`config.mk`:
```
export PLATFORM = asap7
export DESIGN_NAME = keypad_matrix_scanner
export DESIGN_NICKNAME = d
export VERILOG_FILES = /design/src/rtl/keypad_matrix_scanner.sv
export SDC_FILE = /design/constraint.sdc
export NUM_CORES = 1
export LEC_CHECK = 0
export ABC_CLOCK_PERIOD_IN_PS = 340
export CAP_MARGIN = 20
export CORE_MARGIN = 2.5
export CORE_UTILIZATION = 60
export CORNER = BC
export CTS_CLUSTER_SIZE = 20
export DETAILED_ROUTE_END_ITERATION = 8
export DONT_BUFFER_PORTS = 1
export GPL_TIMING_DRIVEN = 0
export PLACE_DENSITY = 0.78
export SLEW_MARGIN = 20
export SYNTH_ARGS = -nofsm -noshare
export SYNTH_HDL_FRONTEND = slang
export SYNTH_SLANG_ARGS = --single-unit
```
`constraint.sdc`:
```
# times in ps, capacitances in fF
create_clock -name clk -period 340 [get_ports clk]
set_input_delay 68 -clock clk [delete_from_list [all_inputs] [get_ports clk]]
set_output_delay 68 -clock clk [all_outputs]
set_load 2 [all_outputs]
```
`src/rtl/keypad_matrix_scanner.sv`:
```
// keypad_matrix_scanner: scans a 4x4 active-low keypad and emits one
// debounced event per physical press.
//
// Ports:
//   clk       system clock
//   rst       asynchronous active-low reset
//   row_in    keypad rows, pulled up; low = key closed in driven column
//   col_out   active-low one-hot column drive
//   key_code  {row[1:0], col[1:0]} of the last accepted key, held
//   key_valid one-cycle pulse when key_code updates
//   key_held  high from acceptance until a debounced release
module keypad_matrix_scanner #(
    parameter int SCAN_DIV       = 50000,
    parameter int DEBOUNCE_SCANS = 4
) (
    input  logic       clk,
    input  logic       rst,
    input  logic [3:0] row_in,
    output logic [3:0] col_out,
    output logic [3:0] key_code,
    output logic       key_valid,
    output logic       key_held
);

    localparam int DW = $clog2(SCAN_DIV);
    localparam logic [DW-1:0] DIV_LAST = DW'(SCAN_DIV - 1);
    localparam logic [3:0] DEB = 4'(DEBOUNCE_SCANS);

    typedef enum logic [1:0] {
        SCAN,
        CONFIRM,
        HOLD
    } state_t;

    state_t state;

    logic [3:0]    sync1;
    logic [3:0]    rows_s;
    logic [DW-1:0] divider;
    logic          tick;
    logic [1:0]    col_idx;
    logic [1:0]    col_nxt;
    logic [3:0]    col_nxt_pat;
    logic [1:0]    cand_row;
    logic [1:0]    cand_col;
    logic [3:0]    stable_cnt;
    logic [3:0]    cnt_inc;

    logic          idle;
    logic          single;
    logic [1:0]    low_row;

    assign tick        = (divider == DIV_LAST);
    assign col_nxt     = col_idx + 2'd1;
    assign col_nxt_pat = ~(4'b0001 << col_nxt);
    assign cnt_inc     = stable_cnt + 4'd1;

    // Two or more low rows in one column is ghosting and never
    // counts as a key, so only exact one-low patterns decode.
    always_comb begin
        idle    = (rows_s == 4'b1111);
        single  = 1'b0;
        low_row = 2'd0;
        unique case (rows_s)
            4'b1110: begin single = 1'b1; low_row = 2'd0; end
            4'b1101: begin single = 1'b1; low_row = 2'd1; end
            4'b1011: begin single = 1'b1; low_row = 2'd2; end
            4'b0111: begin single = 1'b1; low_row = 2'd3; end
            default: begin single = 1'b0; low_row = 2'd0; end
        endcase
    end

    always_ff @(posedge clk or negedge rst) begin
        if (!rst) begin
            sync1      <= 4'b1111;
            rows_s     <= 4'b1111;
            divider    <= '0;
            col_idx    <= 2'd0;
            col_out    <= 4'b1110;
            cand_row   <= 2'd0;
            cand_col   <= 2'd0;
            stable_cnt <= 4'd0;
            key_code   <= 4'd0;
            key_valid  <= 1'b0;
            key_held   <= 1'b0;
            state      <= SCAN;
        end else begin
            sync1     <= row_in;
            rows_s    <= sync1;
            divider   <= tick ? '0 : divider + 1'b1;
            key_valid <= 1'b0;
            if (tick) begin
                unique case (state)
                    SCAN: begin
                        if (single) begin
                            cand_row   <= low_row;
                            cand_col   <= col_idx;
                            stable_cnt <= 4'd1;
                            state      <= CONFIRM;
                        end else begin
                            col_idx <= col_nxt;
                            col_out <= col_nxt_pat;
                        end
                    end
                    CONFIRM: begin
                        if (single && low_row == cand_row) begin
                            if (cnt_inc == DEB) begin
                                key_code   <= {cand_row, cand_col};
                                key_valid  <= 1'b1;
                                key_held   <= 1'b1;
                                stable_cnt <= 4'd0;
                                state      <= HOLD;
                            end else begin
                                stable_cnt <= cnt_inc;
                            end
                        end else begin
                            stable_cnt <= 4'd0;
                            state      <= SCAN;
                            col_idx    <= col_nxt;
                            col_out    <= col_nxt_pat;
                        end
                    end
                    HOLD: begin
                        // Any low row, including a second key, restarts
                        // the release count; no repeat events here.
                        if (idle) begin
                            if (cnt_inc == DEB) begin
                                key_held   <= 1'b0;
                                stable_cnt <= 4'd0;
                                state      <= SCAN;
                                col_idx    <= col_nxt;
                                col_out    <= col_nxt_pat;
                            end else begin
                                stable_cnt <= cnt_inc;
                            end
                        end else begin
                            stable_cnt <= 4'd0;
                        end
                    end
                    default: begin
                        state <= SCAN;
                    end
                endcase
            end
        end
    end

endmodule

```
==> results.toml, run 1 <==
[status]
status = "complete, no violations"

[sta]
grt_setup_unrepaired = "false"
holdWs_ps = 5.28
finalSetupViolCount = 0
finalHoldViolCount = 0
worst_pin_slew_ps = 68.5
setup_tns_ps = 0
maxSlewViolCount = 0
clock.fmax_mhz = 3570
finClkSkew_ps = 4.31
slew_headroom = 0.786
post-route-period-util = 0.824
layout_min_cycle_time_ps = 280

[routing]
drt_iter0_markers = 114
wl_m3_microns = 227
m2Wirelength_microns = 184
via_per_inst = 6.18
wl_per_cell_microns = 1.46
drtAntennaViolNets = 0
vias = 1997
wl_m4_microns = 53
wl_microns = 473
drc_errors = 0
first_pass_iters = 2

[logic_synthesis]
synthAdderAreaFrac = 0
yosysTopAreaCell = "DFFASRHQNx1"
ys_ff_latch = 46
syn_avg_cell_area_sq_um = 0.153
synth-simple-area-share = 0.226
synth.distinct_cells = 32
synth_common_cells = "DFFASRHQNx1 (46), INVx1 (34), NAND2x1 (14)"
seq_area_frac_synth = 0.523
async_flop_share = 1.00
ys_top_cells_by_area = "DFFASRHQNx1 (52%), INVx1 (4.5%), XOR2x2 (4.3%)"
synth-xor-area-share = 0.0678
synthFlopType = "DFFASRHQNx1"
syn_area_sq_um = 33.3
ys_warn_count = 1
synth_compound_area_frac = 0.122
yosysMostFrequentCell = "DFFASRHQNx1"
synth_comb_area_leader = "simple AND/OR/NAND/NOR gates"
yosysTopAreaCellShare = 0.523
syn-instance-count = 218

[floorplanning]
ios = 16
initial_core_util = 0.642
std_cell_rows = 26
core-area_sq_um = 51.9
die_x_microns = 12.5
dieArea_sq_um = 155
die_h_microns = 12.5

[clock_network]
clk_pin_slew_worst_paths_ps = 31
ctsHoldBuffers = 0
root_buffer = "BUFx2"
cts_setup_buffers = 0
clkLatencyLatePin_ps = 41
htreeDepth = 2
post_cts_resized = 0
cts_sinks = 46
cts_made_buffers = 5
cts_tree = "built"
clockBufferDepth = 2

[grt]
grt_max_degree = 47
grt_pass1_wl_microns = 802
grt_pass1_vias = 1839
grtUsageTotal = 0.0398
grt_overflow = 0

[setup_path]
critPathKind = "reg -> reg"
cp-start-kind = "register"
critPathMaxFanout = 5
critPathCaptureType = "register"
cp_cell_sequence = "OR4x2 -> OR5x1 -> OR3x2 -> OR4x2 -> OR3x2 -> XNOR2x1 -> AND2x4"
worstRegToRegCells = 7
arrival_ps = 312
critical_path_required_ps = 372
slowest_stage = "DFFASRHQNx1"
max_stage_delay_ps = 60

[layout]
drive_above_1_share = 0.225
antenna_cells = 0
fillers = 311
synthToLayoutAreaGrowth_pct = 12.2
layout.nets = 276

[placement]
numPortBuffers = 0
hpwl_microns = 357
gp_congestion = 0.546

[pwr]
power_uw = 235
cellLeakagePower_uw = 0.0175
peakVddDrop_v = 0.00201
powerDensity_mw_per_mm2 = 6280

[run]
drv_cap = 0

[hold_path]
hp-class = "in -> async"
## metal layers
metal | global-route usage | up-vias | part of all wire
M3 | 0.0770 | 109 | 0.48
M1 | - | 772 | -
M6 | 0 | 0 | 0
M7 | 0 | - | 0
M4 | 0.0202 | 11 | 0.11
M2 | 0.0872 | 1105 | 0.39
M5 | 0.00963 | 0 | 0.017
## flip-flops by register name, summed over array words and instances, names as in the netlist
signal	flops
divider	16
col_out	4
key_code	4
rows_s	4
stable_cnt	4
sync1	4
cand_col	2
cand_row	2
col_idx	2
state	2
key_held	1
key_valid	1
## placed cells by master, fill, tap and decap left out
cell type and n:
INVx3 1, OA211x2 2, OAI21x1 6, AO21x1 9, BUFx2 13, AND2x2 11, DFFASRHQNx1 46, OR2x2 2
OR3x1 12, OA21x2 8, AOI22x1 1, XNOR2x1 1, OR2x4 2, INVx4 1, NAND2x1 14, AO221x1 1
AND4x1 8, NAND3x1 1, INVx1 34, AND2x4 1, OR3x4 2, XOR2x2 9, XNOR2x2 4, OR3x2 2
NOR3x1 1, AOI21x1 7, AND3x1 11, OR4x1 2, AO22x1 2, NOR2x1 6, OR4x2 2, TIEHIx1 46
OA22x2 1, OR5x1 2
## layout make-up
class / instances / area (sq um) / share of cell area
Tap cell: 52 / 1.52 / 0.0405
Inverter: 34 / 1.49 / 0.0397
Clock buffer: 6 / 0.437 / 0.0117
Multi-Input combinational cell: 130 / 13.9 / 0.370
Sequential cell: 46 / 17.4 / 0.466
Tie cell: 46 / 2.01 / 0.0538
Clock inverter: 2 / 0.160 / 0.00429
Buffer: 7 / 0.510 / 0.0136
## worst paths after layout
path,start,slack (ps),endpoint
max reg2reg,divider[0]$_DFF_PN0_,60,divider[15]$_DFF_PN0_
min in group clk,row_in[3],12,sync1[3]$_DFF_PN1_
min reg2reg,sync1[3]$_DFF_PN1_,30,rows_s[3]$_DFF_PN1_
max in group asynchronous,rst,309,col_out[2]$_DFFE_PN1P_
min,rst,5,col_out[0]$_DFFE_PN0P_
max,divider[0]$_DFF_PN0_,60,divider[15]$_DFF_PN0_
## worst max-delay path, delay by kind of cell, from the launching register on
family | cells | cell delay (ps)
flip-flops | 1 | 60
AND/OR/NAND/NOR | 6 | 197
XOR/XNOR | 1 | 10
## power breakdown
| part | internal [uW] | leakage (uW) | total, uW | switching, uW |
|---|---|---|---|---|
| combinational | 5.61 | 0.0123 | 15.6 | 10.0 |
| clock | 27.5 | 0.000375 | 94.1 | 66.6 |
| sequential | 124 | 0.00483 | 125 | 1.45 |
| total | 157 | 0.0175 | 235 | 78.1 |
## per-stage QoR
stage,instance area (sq um),util,cells,setup slack (ps)
global placement,36.8,0.709,315,66.4
floorplan,35.3,-,263,76.4
CTS,37.4,0.721,323,61.2
detailed placement,36.8,0.709,315,64.1
global route,37.4,0.721,323,54.0
finish,37.4,0.721,323,59.9
## kinds of logic (layout without fill, tap and decap cells)
kind of cell / count (synthesis) / count (layout)
xor gates and xnor gates: 14 / 14
DFF: 46 / 46
buffers and inverters: 41 / 49
and+or+nand+nor: 79 / 79
other: 1 / 46
AOI/OAI and AO/OA: 37 / 37
(Power assumes the default switching activity.)
==> inputs of run 2 (changes only) <==
- ABC_AREA: unset -> 1
- ABC_CLOCK_PERIOD_IN_PS: 340 -> 230
- CORE_UTILIZATION: 60 -> 57
- clock period: 340 -> 230 ps (I/O delays scaled with it)
==> run 2 against run 1 <==
Sequential power is 49% higher. Utilization down 1.5 points. Cell count rose by 24%. Critical endpoint is now col_idx[0]$_DFFE_PN0P_. Die area is 14% higher. Flip-flop and latch count did not move.
==> results.toml, run 2 <==
[floorplanning]
die_h_microns = 13.3
ios = 16
dieArea_sq_um = 177
die_x_microns = 13.3
core-area_sq_um = 64.3
std_cell_rows = 29
initial_core_util = 0.609

[clock_network]
root_buffer = "BUFx2"
clk_pin_slew_worst_paths_ps = 28
clockBufferDepth = 2
cts_made_buffers = 5
cts_sinks = 46
clkLatencyLatePin_ps = 40
cts_tree = "built"
htreeDepth = 2

[routing]
first_pass_iters = 2
wl_per_cell_microns = 1.35
wl_microns = 540
vias = 2236
drtAntennaViolNets = 0
drt_iter0_markers = 23
via_per_inst = 5.59
drc_errors = 0

[setup_path]
r2r-end = "col_idx[0]$_DFFE_PN0P_"
worstRegToRegCells = 9
r2r_setup_slack_ps = 8
critPathCaptureType = "register"
critPathKind = "reg -> reg"
arrival_ps = 250
crit-reg2reg-launch = "rows_s[2]$_DFF_PN1_"
critical_path_required_ps = 258
cp-start-kind = "register"
critPathMaxFanout = 4

[sta]
finalHoldViolCount = 0
grt_setup_unrepaired = "true"
worst_pin_slew_ps = 168
clock.fmax_mhz = 4500
post-route-period-util = 0.965
slew_headroom = 0.475
finClkSkew_ps = 3.58
maxSlewViolCount = 0
setup_tns_ps = 0
layout_min_cycle_time_ps = 222
finalSetupViolCount = 0

[placement]
numPortBuffers = 0
gp_congestion = 0.533
hpwl_microns = 420

[logic_synthesis]
seq_area_frac_synth = 0.445
synth.distinct_cells = 27
ys_warn_count = 1
synthFlopType = "DFFASRHQNx1"
syn-instance-count = 270
ys_top_cells_by_area = "DFFASRHQNx1 (45%), NOR2x1 (8.9%), NAND2x1 (6.9%)"
syn_area_sq_um = 39.2
yosysTopAreaCell = "DFFASRHQNx1"
synth_common_cells = "DFFASRHQNx1 (46), INVx1 (46), NOR2x1 (40)"
syn_avg_cell_area_sq_um = 0.145
async_flop_share = 1.00
ys_ff_latch = 46
yosysTopAreaCellShare = 0.445

[layout]
synthToLayoutAreaGrowth_pct = 15.7
largest_reg_flops = 16
regMostFlops = "divider"
antenna_cells = 0
drive_above_1_share = 0.213
fillers = 328
final_core_util = 0.705
final_cell_mix = "INVx1 (46), DFFASRHQNx1 (46), TIEHIx1 (46)"
layout.nets = 347

[hold_path]
min_to = "sync1[2]$_DFF_PN1_"
hp-class = "in -> reg"
min-delay-start = "row_in[2]"
hold_path_depth = 2

[grt]
grt_max_degree = 47
grt_pass1_vias = 2086
grt_overflow = 0
grt_pass1_wl_microns = 927
grtUsageTotal = 0.0384

[run]
drv_cap = 0

[pwr]
peakVddDrop_v = 0.00340
powerDensity_mw_per_mm2 = 8810
cellLeakagePower_uw = 0.0222

[status]
status = "complete, no violations"
[run 2: worst max path at each step]
stage / from / to / slack (ps)
3_5_place_dp: stable_cnt[0]$_DFFE_PN0P_ / col_idx[0]$_DFFE_PN0P_ / 2
4_1_cts: divider[12]$_DFF_PN0_ / col_idx[0]$_DFFE_PN0P_ / 0.9
3_3_place_gp: divider[11]$_DFF_PN0_ / col_idx[0]$_DFFE_PN0P_ / 2
2_1_floorplan: stable_cnt[0]$_DFFE_PN0P_ / col_idx[0]$_DFFE_PN0P_ / 15
6_report: rows_s[2]$_DFF_PN1_ / col_idx[0]$_DFFE_PN0P_ / 8
5_1_grt: rows_s[2]$_DFF_PN1_ / col_idx[0]$_DFFE_PN0P_ / 0.08
[run 2: timing repair]
item	in CTS	in global routing
setup buffers	2	8
hold endpoints to repair	50	4
gates resized for setup	1	0
hold buffers	5	4
pin swaps	0	2
setup endpoints to repair	1	2
[run 2: where the power goes]
group          internal (uW)  switching, uW  total, uW
clock                   84.0           90.1        174
combinational           12.2           27.6       39.8
sequential               183           2.21        186
[run 2: layer usage]
layer  track usage  routed length [microns]  vias up
M1               -                        -      922
M2          0.0839                      219     1241
M3          0.0781                      272       61
M4          0.0149                       39       12
M5         0.00949                        8        0
M6               0                        0        0
M7               0                        0        -
[run 2: cell families after synthesis]
logic type,synth area share
DFF,0.445
other,0.00112
AOI/OAI and AO/OA,0.106
xor gates and xnor gates,0.0700
and+or+nand+nor,0.316
buffers and inverters,0.0611
[run 2: critical path: stages, from the launching register on]
cell and delay [ps]:
DFFASRHQNx1 59, XOR2x1 28, NAND2x2 14, NAND2x2 13, NAND2x1 13, NAND2x1 16, INVx2 12, NAND2x2 14
NOR2x1 13, XOR2x2 26
[run 2: stage by stage]
step / power [uW] / hold WS [ps] / instance area [sq um] / cells / setup WS [ps]
after floorplan: 219 / 20.2 / 41.1 / 315 / 15.1
after global placement: 220 / 31.0 / 42.8 / 373 / 2.42
after detailed placement: 221 / 31.5 / 42.8 / 373 / 2.01
after CTS: 400 / 0.909 / 44.3 / 388 / 0.948
after global routing: 415 / 11.2 / 45.3 / 400 / 0.0848
final: 399 / 14.3 / 45.3 / 400 / 8.02
[run 2: final cells by class]
| cell class | count | area, sq um | share of cell area |
|---|---|---|---|
| plain buffers | 1 | 0.146 | 0.00322 |
| clock buffers | 8 | 0.846 | 0.0187 |
| inverters | 50 | 2.25 | 0.0495 |
| multi-input cells | 172 | 19.4 | 0.428 |
| flip-flops and latches | 46 | 17.4 | 0.385 |
| well taps | 58 | 1.69 | 0.0373 |
| tie cells | 46 | 2.01 | 0.0444 |
| repair buffers | 19 | 1.53 | 0.0338 |
